### src/rtl/adder16.sv
// adder16: WIDTH-bit unsigned carry-lookahead adder with a registered copy.
//
// Combinational path: per-bit generate/propagate feed 4-bit lookahead groups;
// a second-level lookahead unit turns group G/P plus cin into group carry-ins,
// and each group expands its carry-in into per-bit carries locally.
//
// Registered path: out_q/carry_q capture on a rising clk edge while en=1.
// valid_q is a one-cycle flag: high for exactly the cycle following an edge
// where en=1 (no ready/backpressure; downstream must take it that cycle).
module adder16 #(
  parameter int WIDTH = 16
) (
  input  logic             clk,
  input  logic             rst,
  input  logic [WIDTH-1:0] a,
  input  logic [WIDTH-1:0] b,
  input  logic             cin,
  input  logic             en,
  output logic [WIDTH-1:0] out,
  output logic             carry,
  output logic [WIDTH-1:0] out_q,
  output logic             carry_q,
  output logic             valid_q
);

  localparam int NG = WIDTH / 4;

  logic [WIDTH-1:0] g;   // bit generate
  logic [WIDTH-1:0] p;   // bit propagate
  logic [WIDTH-1:0] c;   // carry into each bit
  logic [NG-1:0]    gg;  // group generate
  logic [NG-1:0]    gp;  // group propagate
  logic [NG:0]      gc;  // carry into each group; gc[NG] is the final carry

  assign g = a & b;
  assign p = a ^ b;

  // First level: group G/P and per-bit carries inside each 4-bit group.
  for (genvar k = 0; k < NG; k++) begin : g_grp
    logic [3:0] gl;
    logic [3:0] pl;
    assign gl = g[4*k +: 4];
    assign pl = p[4*k +: 4];

    assign gg[k] = gl[3]
                 | (pl[3] & gl[2])
                 | (pl[3] & pl[2] & gl[1])
                 | (pl[3] & pl[2] & pl[1] & gl[0]);
    assign gp[k] = &pl;

    assign c[4*k]   = gc[k];
    assign c[4*k+1] = gl[0] | (pl[0] & gc[k]);
    assign c[4*k+2] = gl[1] | (pl[1] & gl[0]) | (pl[1] & pl[0] & gc[k]);
    assign c[4*k+3] = gl[2] | (pl[2] & gl[1]) | (pl[2] & pl[1] & gl[0])
                    | (pl[2] & pl[1] & pl[0] & gc[k]);
  end

  // Second level: each group carry-in as a flat sum of products over group
  // G/P and cin, so no group waits on its neighbour's carry.
  always_comb begin
    gc    = '0;
    gc[0] = cin;
    for (int k = 0; k < NG; k++) begin
      logic term;
      logic acc;
      acc  = 1'b0;
      for (int j = 0; j <= k; j++) begin
        term = gg[j];
        for (int m = j + 1; m <= k; m++) term = term & gp[m];
        acc = acc | term;
      end
      term = cin;
      for (int m = 0; m <= k; m++) term = term & gp[m];
      gc[k+1] = acc | term;
    end
  end

  assign out   = p ^ c;
  assign carry = gc[NG];

  // Capture register: load on en, hold otherwise; valid_q tracks en one cycle late.
  always_ff @(posedge clk or posedge rst) begin
    if (rst) begin
      out_q   <= '0;
      carry_q <= 1'b0;
      valid_q <= 1'b0;
    end else begin
      valid_q <= en;
      if (en) begin
        out_q   <= out;
        carry_q <= carry;
      end
    end
  end

endmodule

### config.mk
export PLATFORM = asap7
export DESIGN_NAME = adder16
export DESIGN_NICKNAME = d
export VERILOG_FILES = /design/src/rtl/adder16.sv
export SDC_FILE = /design/constraint.sdc
export NUM_CORES = 1
export LEC_CHECK = 0
export BUFFER_PORTS_ARGS = -buffer_cell BUFx4_ASAP7_75t_R
export CELL_PAD_IN_SITES_DETAIL_PLACEMENT = 1
export CELL_PAD_IN_SITES_GLOBAL_PLACEMENT = 2
export CORE_ASPECT_RATIO = 0.9
export CORE_MARGIN = 2.5
export CORE_UTILIZATION = 28
export CORNER = TC
export DETAILED_ROUTE_END_ITERATION = 8
export GPL_TIMING_DRIVEN = 0
export HOLD_SLACK_MARGIN = 8.0
export PLACE_DENSITY = 0.88
export SLEW_MARGIN = 20
export SYNTH_ARGS = -nofsm -noshare
export SYNTH_HDL_FRONTEND = slang
export SYNTH_SLANG_ARGS = --single-unit
### constraint.sdc
# times in ps, capacitances in fF
create_clock -name clk -period 435 [get_ports clk]
set_clock_uncertainty 5 [all_clocks]
set_input_delay 108.75 -clock clk [delete_from_list [all_inputs] [get_ports clk]]
set_output_delay 108.75 -clock clk [all_outputs]
set_load 1 [all_outputs]
# ---- Yosys cells after proc, flatten, opt, wreduce, memory -nomap -nowiden
# Index checks and enable logic that the tools add are counted.
dict set report word_totals {
  output_inout_bits 35
  elab_cells 122
  input_bits 36
  register_bits 18
}
dict set report classes {
  bitwise 115
  reduce_logical 4
}
# cell count
set ops {}
lappend ops {{1-bit AND} 66}
lappend ops {{1-bit bitwise OR} 46}
lappend ops {{16-bit bitwise XOR} 2}
lappend ops {{16-bit AND} 1}
lappend ops {{4-bit AND reduction} 4}

# ---- Longest topological paths before layout
# Gate-level depths: netlist of the first run.
dict set report depth {
  ltp_word 13
  depth_mapped 9
  depth_no_buf 9
}

# ---- Worst setup path before layout of the first run
# No wires, ideal clock.
dict set report synth_path {
  path_type {input-to-output}
  startpoint {input port b[0]}
  endpoint {output port out[7]}
  setup_slack_ps -8.2
  stages 8
  required_time_ps 321.2
  t_arrival_ps 329.5
  n_path_buf 0
  cell_sequence {MAJx2 MAJx2 AO21x1 FAx1 INVx1 MAJx2 MAJx2 XOR2x2}
}
dict set report synth_between {
  elab_chain_len 7
  elab_cells_between_ends 10
  classes_between {9 x bitwise; 1 x reduce/logical}
}
# element line
set synth_lines {}
lappend synth_lines {{start, declared} 16} ;# input logic [WIDTH-1:0] b,
lappend synth_lines {{16-bit bitwise XOR / 16-bit AND (equally long branches)} {36, 35}}
lappend synth_lines {{4-bit AND reduction / 1-bit AND (equally long branches)} {49, 48}}
lappend synth_lines {{1-bit AND / 1-bit bitwise OR (equally long branches)} {73, 48}}
lappend synth_lines {{1-bit bitwise OR (*)} 74} ;# gc[k+1] = acc | term;
lappend synth_lines {{1-bit AND (*)} 55} ;# | (pl[2] & pl[1] & pl[0] & gc[k]);
lappend synth_lines {{1-bit bitwise OR (*)} 55}
lappend synth_lines {{16-bit bitwise XOR (*)} 78} ;# assign out = p ^ c;
lappend synth_lines {{end, declared} 19} ;# output logic [WIDTH-1:0] out,
# Mark *: on every way between the ends. The rest lies on a longest branch, timed or not.

# ---- Worst setup path in the final report of the first run
dict set report layout_path {
  startpoint {input port a[0]}
  endpoint {output port out[7]}
}
dict set report layout_between {
  elab_chain_len 7
  elab_cells_between_ends 10
  classes_between {9 x bitwise; 1 x reduce/logical}
}
# element line
set layout_lines {}
lappend layout_lines {{start, declared} 15} ;# input logic [WIDTH-1:0] a,
lappend layout_lines {{16-bit bitwise XOR / 16-bit AND (equally long branches)} {36, 35}}
lappend layout_lines {{4-bit AND reduction / 1-bit AND (equally long branches)} {49, 48}}
lappend layout_lines {{1-bit AND / 1-bit bitwise OR (equally long branches)} {73, 48}}
lappend layout_lines {{1-bit bitwise OR (*)} 74}
lappend layout_lines {{1-bit AND (*)} 55}
lappend layout_lines {{1-bit bitwise OR (*)} 55}
lappend layout_lines {{16-bit bitwise XOR (*)} 78}
# Marks and branches as above.

==> results of run 1 <==
-- metal layers --
| layer | vias up | global-route usage (%) | share of wire [%] | wire length (um) |
|---|---|---|---|---|
| M1 | 870 | - | - | - |
| M2 | 1128 | 8.35 | 38 | 282 |
| M7 | - | 0 | 0 | 0 |
| M4 | 41 | 1.75 | 8.3 | 61 |
| M3 | 91 | 8.71 | 48 | 354 |
| M6 | 0 | 0 | 0 | 0 |
| M5 | 0 | 1.59 | 5.7 | 42 |
-- power breakdown --
part	leakage [nW]	total (mW)	internal (mW)	switching (mW)
Combinational	32.0	0.147	0.0948	0.0525
Sequential	3.29	0.0589	0.0535	0.00536
Clock	0.443	0.0305	0.0148	0.0157
-- layout make-up --
| type | instances | area, um^2 |
|---|---|---|
| Sequential cell | 18 | 6.82 |
| Fill cell | 585 | 44.3 |
| Buffer | 5 | 0.437 |
| Inverter | 30 | 1.33 |
| Multi-Input combinational cell | 135 | 16.9 |
| Tap cell | 64 | 1.87 |
| Clock buffer | 4 | 0.394 |
| Tie cell | 18 | 0.787 |
| Timing Repair Buffer | 110 | 13.0 |
-- what timing repair did --
action / 4_1_cts / 5_1_grt
setup endpoints to repair: 13 / 13
setup buffers: 39 / 6
gates resized for setup: 63 / 10
pin swaps: 52 / 20
-- logic make-up after synthesis --
logic type | count (synthesis)
AOI/OAI and AO/OA | 49
buffers and inverters | 35
other | 1
and+or+nand+nor | 48
adders and majority gates | 13
DFF | 18
xor gates and xnor gates | 25
-- worst paths after layout --
check                          start   endpoint  slack [ps]  cells after the start
setup reg to reg           out_q[15]  out_q[15]         288                      3
hold reg to reg             out_q[8]   out_q[8]          62                      2
setup / recovery                a[0]     out[7]         -40                     10
hold / removal                    en    valid_q          61                      1
max in group asynchronous        rst  out_q[15]         296                      2
min in group asynchronous        rst    valid_q          98                      2
-- sequential cells by signal (all words and copies together) (netlist names) --
register and count:
out_q 16, carry_q 1, valid_q 1
-- metrics by stage --
step,setup WS (ps),setup TNS [ps],std cells,power (mW)
5_1_grt,-47.9,-322,384,0.248
2_1_floorplan,-1.27,-1.27,206,0.126
6_report,-39.8,-229,384,0.237
3_5_place_dp,-64.0,-492,340,0.179
4_1_cts,-47.0,-285,383,0.238
3_3_place_gp,-64.5,-492,340,0.178
-- layout by cell type (no fill, tap or decap), drive strengths merged, types with 2 or more instances in the layout --
master	synthesis	layout
AND2	6	6
AND3	5	5
AND4	2	2
AO21	11	11
AO31	2	2
AO32	3	3
BUF	5	119
DFFASRHQN	18	18
FA	4	4
INV	30	30
MAJ	9	9
NAND2	15	15
NOR2	5	5
NOR3	2	2
OA21	17	17
OA211	7	7
OA31	5	5
OAI21	2	2
OR2	5	5
OR3	3	3
OR4	2	2
TIEHI	1	18
XNOR2	5	5
XOR2	20	20
-- worst max-delay path, stage by stage --
cell     delay (ps)
BUFx12f          13
MAJx2            28
MAJx2            29
AO21x2           30
FAx1             29
INVx1            15
MAJx2            27
MAJx2            26
XOR2x2           36
BUFx6f           17
==> results_dict.tcl, run 1 <==
set metrics [dict create \
    clock_latency_ps 45 \
    crit_path_end_kind "primary output" \
    synth_top_flop_cell "DFFASRHQNx1" \
    min_path_type "in -> reg" \
    track_usage_pct 4.22 \
    slew_headroom_pct 50.1 \
    p_leak_nw 35.8 \
    die_area_um2 209 \
    antennaDiodeCount 0 \
    core_area_um2 85.8 \
    cts_max_level 1 \
    yosysSeqAreaShare_pct 27.2 \
    synth_adder_area_share_pct 7.96 \
    drcViolationCount 0 \
    rows 32 \
    routabilityCongestion 0.512 \
    fin_crit_sh_pct 109 \
    synth_simple_gate_area_share_pct 18.2 \
    clkTransAtPathRegs_ps 33 \
    nets 361 \
    syn2layout_area_growth_pct 65.4 \
    ys_top_cells_by_area "DFFASRHQNx1 (27%), XOR2x2 (13%), OA21x2 (6.9%)" \
    grt_start_max_net_pins 19 \
    critPathRequiredTime_ps 321 \
    die_x_um 15.0 \
    drtPass1Iterations 2 \
    layout-drive-gt1-share_pct 62.8 \
    synthTopCellsByCount "INVx1 (30), XOR2x2 (20), DFFASRHQNx1 (18), OA21x2 (17), NAND2x1 (15)" \
    dpl.hpwl_um 609 \
    wl_per_cell_um 1.92 \
    synth_most_common_cell "INVx1" \
    cts.path.max_buffers 2 \
    critPathArrivalTime_ps 361 \
    final_max_slew_viol_count 0 \
    peakVddDrop_v 0.00151 \
    grt_pass1_vias 2187 \
    fin_util_pct 48.4 \
    cts_tree "done" \
    fmax_mhz 2110 \
    ioPinCount 71 \
    violations "setup timing" \
    ctsHoldBuffers 0 \
    synth-async-reset-ratio_pct 100 \
    synth_cells 189 \
    yosys_register_bits 18 \
    drt_wl_total_um 739 \
    synth_top_area_cell "DFFASRHQNx1" \
    syn_area_per_cell_um2 0.133 \
    min_period_ps 475 \
    tightest_slew_ps 160 \
    final-hold-violation-count 0 \
    grt_pass1_wl_mm 1.14 \
    ant_nets 0 \
    worst_slack_ps -39.8 \
    ys_types 31 \
    yosys_warnings 1 \
    drt_iter0_markers 37 \
    status "complete, but fails checks" \
    vias_per_cell 5.55 \
    setup_viol 10 \
    synth_top_area_share_pct 27.2 \
    synth_comb_area_leader "compound AO/OA/AOI/OAI gates" \
    port_buffers 70 \
    start_kind "input port" \
    synth_compound_area_share_pct 23.6 \
    synth_xor_area_share_pct 16.0 \
    final_cell_area_um2 41.5 \
    syn_area_um2 25.1 \
    die_y_um 14.0 \
    placed_area_um2 34.9 \
    crit_fanout 3 \
    p_per_area_nw_per_um2 5700 \
    grt_overflow 0 \
    clkSinkCount 18 \
    path_class "in -> out" \
    rsz0062_at_grt "true" \
    numCtsBuffers 3 \
    fin_worst_hold_slack_ps 61.4 \
    initial_core_util_pct 29.2 \
    via_count 2130 \
    max_cap_viol_count 0 \
    cts-root-buf "BUFx2" \
]
(Power assumes the default switching activity.)
==> run 2, diff against run 1 <==
Settings changed: CORE_MARGIN 2.5 to 1.2.
==> run 2 against run 1 <==
- the run still ends with setup timing unresolved
- non-clock buffer count unchanged
- maximum frequency is 0.16% lower
- global-route usage increased by 1.5 points
- first-iteration DRC count unchanged
- clock power rose by 2%
- register-to-register slack hardly changed
- via count about the same
- critical path type unchanged
- highest routed layer unchanged
==> results_dict.tcl, run 2 (synthesis gave the netlist of run 1 again) <==
set metrics [dict create \
    m2_usage_pct 12.1 \
    m3_usage_pct 12.0 \
    status "complete, but fails checks" \
    cts-root-buf "BUFx2" \
    final_max_slew_viol_count 0 \
    drtPass1Iterations 4 \
    track_usage_pct 5.74 \
    largest_reg_flops 16 \
    rr_startpoint "out_q[15]" \
    final_cell_area_um2 41.8 \
    tightest_slew_ps 157 \
    rrSetupSlack_ps 288 \
    final-hold-violation-count 0 \
    via_count 2131 \
    crit_end "out[7]" \
    rows 32 \
    clkTransAtPathRegs_ps 33 \
    dpl.hpwl_um 509 \
    die_x_um 12.4 \
    r2r_end "out_q[15]" \
    ff2ff_path_depth 3 \
    ant_nets 0 \
    ioPinCount 71 \
    fillerInstances 581 \
    antennaDiodeCount 0 \
    worst_slack_ps -40.5 \
    drt_iter0_markers 37 \
    fin_crit_sh_pct 109 \
    min_path_type "in -> reg" \
    layout-drive-gt1-share_pct 62.8 \
    cts.path.max_buffers 2 \
    cts_max_level 1 \
    start_kind "input port" \
    placed_area_um2 34.9 \
    grt_overflow 0 \
    m4_usage_pct 1.77 \
    fmax_mhz 2100 \
    grt_pass1_vias 2243 \
    critPathArrivalTime_ps 362 \
    syn2layout_area_growth_pct 66.3 \
    max_cap_viol_count 0 \
    clock_latency_ps 46 \
    grt_pass1_wl_mm 1.05 \
    critPathRequiredTime_ps 321 \
    grt_start_max_net_pins 19 \
    peakVddDrop_v 0.00138 \
    drt_wl_total_um 642 \
    die_area_um2 141 \
    nets 361 \
    numCtsBuffers 3 \
    mostFrequentLayoutCells "BUFx4 (37), BUFx3 (37), INVx1 (29)" \
    clkSinkCount 18 \
    crit_start "a[0]" \
    wl_per_cell_um 1.67 \
    dp.cells 340 \
    stdcell_count 384 \
    grt_most_used_layer "M2" \
    fin_util_pct 48.6 \
    min_period_ps 476 \
    port_buffers 70 \
    vias_per_cell 5.55 \
    top_regs "out_q: 16 flops, carry_q: 1 flops, valid_q: 1 flops" \
    routabilityCongestion 0.504 \
    ctsHoldBuffers 0 \
    die_y_um 11.4 \
    core_area_um2 85.8 \
    initial_core_util_pct 29.2 \
    rsz0062_at_grt "true" \
    setup_viol 11 \
    path_class "in -> out" \
    violations "setup timing" \
    cts_tree "done" \
    drcViolationCount 0 \
    p_leak_nw 35.9 \
    p_per_area_nw_per_um2 5710 \
    slew_headroom_pct 50.9 \
    crit_path_end_kind "primary output" \
    regMostFlops "out_q" \
    crit_fanout 3 \
]
[run 2: changes by cell type in the layout (fill, tap and decap cells not counted)]
cell,before,now
BUFx12f,9,11
BUFx4f,8,10
BUFx6f,17,14
BUFx4,38,37
[run 2: worst min-delay path by stage]
stage | startpoint | end | cells after the start
final | en | valid_q | 1
after global routing | en | valid_q | 1
after CTS | en | valid_q | 1
after detailed placement | out_q[8] | out_q[8] | 2
after global placement | out_q[12] | out_q[12] | 2
after floorplan | out_q[12] | out_q[12] | 2
[run 2: repair_timing]
action	4_1_cts	5_1_grt
setup buffers	35	9
endpoints found under the hold margin	0	0
gates resized for setup	63	11
setup endpoints to repair	13	13
pin swaps	47	28
[run 2: power breakdown]
| group | internal (mW) | switching, mW |
|---|---|---|
| Combinational | 0.0967 | 0.0519 |
| Sequential | 0.0535 | 0.00540 |
| Clock | 0.0148 | 0.0162 |
| Total | 0.165 | 0.0735 |
[run 2: per-layer routing]
metal	routed length (um)	share of wire [%]
M2	239	37
M3	312	49
M4	56	8.7
M5	34	5.3
M6	0	0
M7	0	0
[run 2: critical path: stages]
cell and delay (ps):
BUFx12f 13, MAJx2 28, MAJx2 30, AO21x2 31
FAx1 30, INVx1 14, MAJx2 27, MAJx2 26
XOR2x2 36, BUFx6f 17
[run 2: final cells by class]
type	instances	area (um^2)	area share, %
Inverter	30	1.33	3.18
Multi-Input combinational cell	135	16.9	40.5
Tap cell	64	1.87	4.47
Tie cell	18	0.787	1.89
Clock buffer	4	0.394	0.943
Timing Repair Buffer	110	13.2	31.6
Sequential cell	18	6.82	16.3
Buffer	5	0.437	1.05
[run 2: through the flow]
step	TNS [ps]	power (mW)	hold WS, ps	worst slack (ps)
global placement	-486	0.176	64.5	-65.0
CTS	-265	0.237	59.7	-48.8
global route	-279	0.249	57.5	-47.7
floorplan	-1.27	0.126	62.3	-1.27
finish	-218	0.239	60.9	-40.5
detailed placement	-484	0.177	64.9	-64.0
==> run 3, diff against run 2 <==
Settings changed: CORE_UTILIZATION 28 to 32, MAX_ROUTING_LAYER set to M5, PLACE_DENSITY 0.88 to 0.94.
Clock period 435 ps to 450 ps, I/O delays scaled along.
==> run 3 against run 2 <==
- clock power down 5%
- the run still ends with setup timing unresolved
- core utilization up 6.4 points
- register-to-register slack better by 14 ps
- sequential share of layout area rose by 0.14 points
- highest routed layer unchanged
- wire length fell by 1.1%
- combinational power decreased by 7%
- largest cell class unchanged
- cell count decreased by 2.3%
- total power down 5.6%
- global-route usage is 2.2 points higher
- design area down 0.84%
- hold slack improved by 1.6 ps
==> results_dict.tcl, run 3 (synthesis gave the netlist of run 1 again) <==
set metrics [dict create \
    min_from "out_q[5]" \
    rr_startpoint "out_q[15]" \
    rrSetupSlack_ps 302 \
    critPathArrivalTime_ps 363 \
    rows 30 \
    cp_cell_sequence "BUFx4 > XOR2x2 > AND2x2 > AO21x2 > FAx1 > INVx1 > MAJx2 > MAJx2 > XOR2x2 > BUFx6f" \
    dp.cells 336 \
    worst_slack_ps -30.6 \
    final_max_slew_viol_count 0 \
    final_cell_area_um2 41.4 \
    syn2layout_area_growth_pct 64.9 \
    cts_tree "done" \
    cts.path.max_buffers 2 \
    rsz0062_at_grt "true" \
    fin_crit_sh_pct 107 \
    violations "setup timing" \
    final-hold-violation-count 0 \
    vias_per_cell 5.78 \
    p_leak_nw 35.6 \
    cts_max_level 1 \
    clock_latency_ps 45 \
    port_buffers 70 \
    wl_per_cell_um 1.69 \
    track_usage_pct 7.96 \
    mostFrequentLayoutCells "BUFx4 (38), BUFx3 (33), INVx1 (30)" \
    r2r_end "out_q[15]" \
    path_buf_inv 3 \
    ff2ff_path_depth 3 \
    final_common_cell "BUFx4" \
    numCtsBuffers 3 \
    crit_path_end_kind "primary output" \
    start_kind "input port" \
    via_count 2168 \
    critPathRequiredTime_ps 333 \
    ioPinCount 71 \
    tightest_slew_ps 151 \
    routabilityCongestion 0.607 \
    drtPass1Iterations 3 \
    regMostFlops "out_q" \
    nets 356 \
    clkTransAtPathRegs_ps 32 \
    core_area_um2 75.2 \
    min_path_type "reg -> reg" \
    slew_headroom_pct 52.8 \
    grt_pass1_vias 2205 \
    drt_iter0_markers 28 \
    dpl.hpwl_um 494 \
    cp_slowest_cell "XOR2x2" \
    fmax_mhz 2080 \
    fin_setup_tns_ps -135 \
    min_period_ps 481 \
    cts-root-buf "BUFx2" \
    initial_core_util_pct 33.4 \
    wl_m4_um 25 \
    antennaDiodeCount 0 \
    peakVddDrop_v 0.00106 \
    largest_reg_flops 16 \
    grt_pass1_wl_um 999 \
    ant_nets 0 \
    die_x_um 11.7 \
    crit_fanout 3 \
    drcViolationCount 0 \
    clkSinkCount 18 \
    max_cap_viol_count 0 \
    die_y_um 10.8 \
    drt-m2-wl_um 241 \
    timing.critical_path.max_delay_family "adder cells" \
    p_per_area_nw_per_um2 5440 \
    worst_hold_path.num_cells 2 \
    max_stage_delay_ps 36 \
    status "complete, but fails checks" \
    die_area_um2 127 \
    hold_end "out_q[5]" \
    fin_worst_hold_slack_ps 62.5 \
    drt_wl_total_um 635 \
    layout-drive-gt1-share_pct 62.5 \
    stdcell_count 375 \
    grt_overflow 0 \
    wl_m3_um 314 \
    top_regs "out_q: 16 flops, carry_q: 1 flops, valid_q: 1 flops" \
    placed_area_um2 34.7 \
    setup_viol 10 \
    path_class "in -> out" \
    grt_start_max_net_pins 19 \
]
## run 3: changes by cell type in the layout (fill, tap and decap cells not counted)
| cell | before | now |
|---|---|---|
| BUFx6f | 14 | 15 |
| BUFx3 | 37 | 33 |
| INVx1 | 29 | 30 |
| NAND2x1 | 15 | 14 |
| BUFx4 | 37 | 38 |
| BUFx4f | 10 | 7 |
| NAND2x2 | 0 | 1 |
| INVx2 | 1 | 0 |
| AND5x1 | 1 | 0 |
| AND5x2 | 0 | 1 |
## run 3: layer usage
| layer | global-route usage (%) | part of all wire [%] | up-vias |
|---|---|---|---|
| M7 | - | 0 | - |
| M6 | - | 0 | 0 |
| M2 | 12.7 | 38 | 1171 |
| M5 | 2.99 | 8.5 | 0 |
| M1 | - | - | 860 |
| M3 | 13.1 | 49 | 90 |
| M4 | 0.823 | 3.9 | 47 |
## run 3: worst max-delay path by stage
stage	slack, ps	end	from	cells after the start
after floorplan	4	out[7]	b[0]	8
after global placement	-58	out[7]	b[0]	10
after detailed placement	-58	out[7]	b[0]	10
after CTS	-37	out[7]	a[0]	10
after global routing	-36	out[7]	a[0]	10
final	-31	out[7]	b[3]	10
## run 3: what timing repair did
action / in CTS / in global routing
endpoints found under the setup margin: 12 / 11
cloned: 0 / 0
hold buffers: 0 / 0
resized for setup: 62 / 14
setup buffers: 29 / 7
pin swaps: 49 / 24
## run 3: tightest hold or removal path: cells and delay by family, from the launching register on
kind,cells,cell delay (ps)
compound gates,1,17
flops,1,61
simple gates,1,10
## run 3: final cells by class
class	count	area [um^2]
Multi-Input combinational cell	135	17.2
Clock buffer	4	0.394
Buffer	5	0.437
Tie cell	18	0.787
Fill cell	536	33.8
Inverter	30	1.31
Tap cell	60	1.75
Sequential cell	18	6.82
Timing Repair Buffer	105	12.7
## run 3: power breakdown
group          internal, mW  switching, mW  total (mW)  leakage, nW
Combinational        0.0893         0.0495       0.139         31.9
Sequential           0.0517        0.00512      0.0569         3.29
Clock                0.0143         0.0152      0.0295        0.443
Total                 0.155         0.0698       0.225         35.6
## run 3: stage by stage
step           power [mW]  utilization, %  setup WS, ps
2_1_floorplan       0.122               -          3.56
3_3_place_gp        0.170            46.2         -58.4
3_5_place_dp        0.171            46.2         -58.4
4_1_cts             0.220            53.0         -37.1
5_1_grt             0.234            55.0         -36.4
6_report            0.225            55.0         -30.6
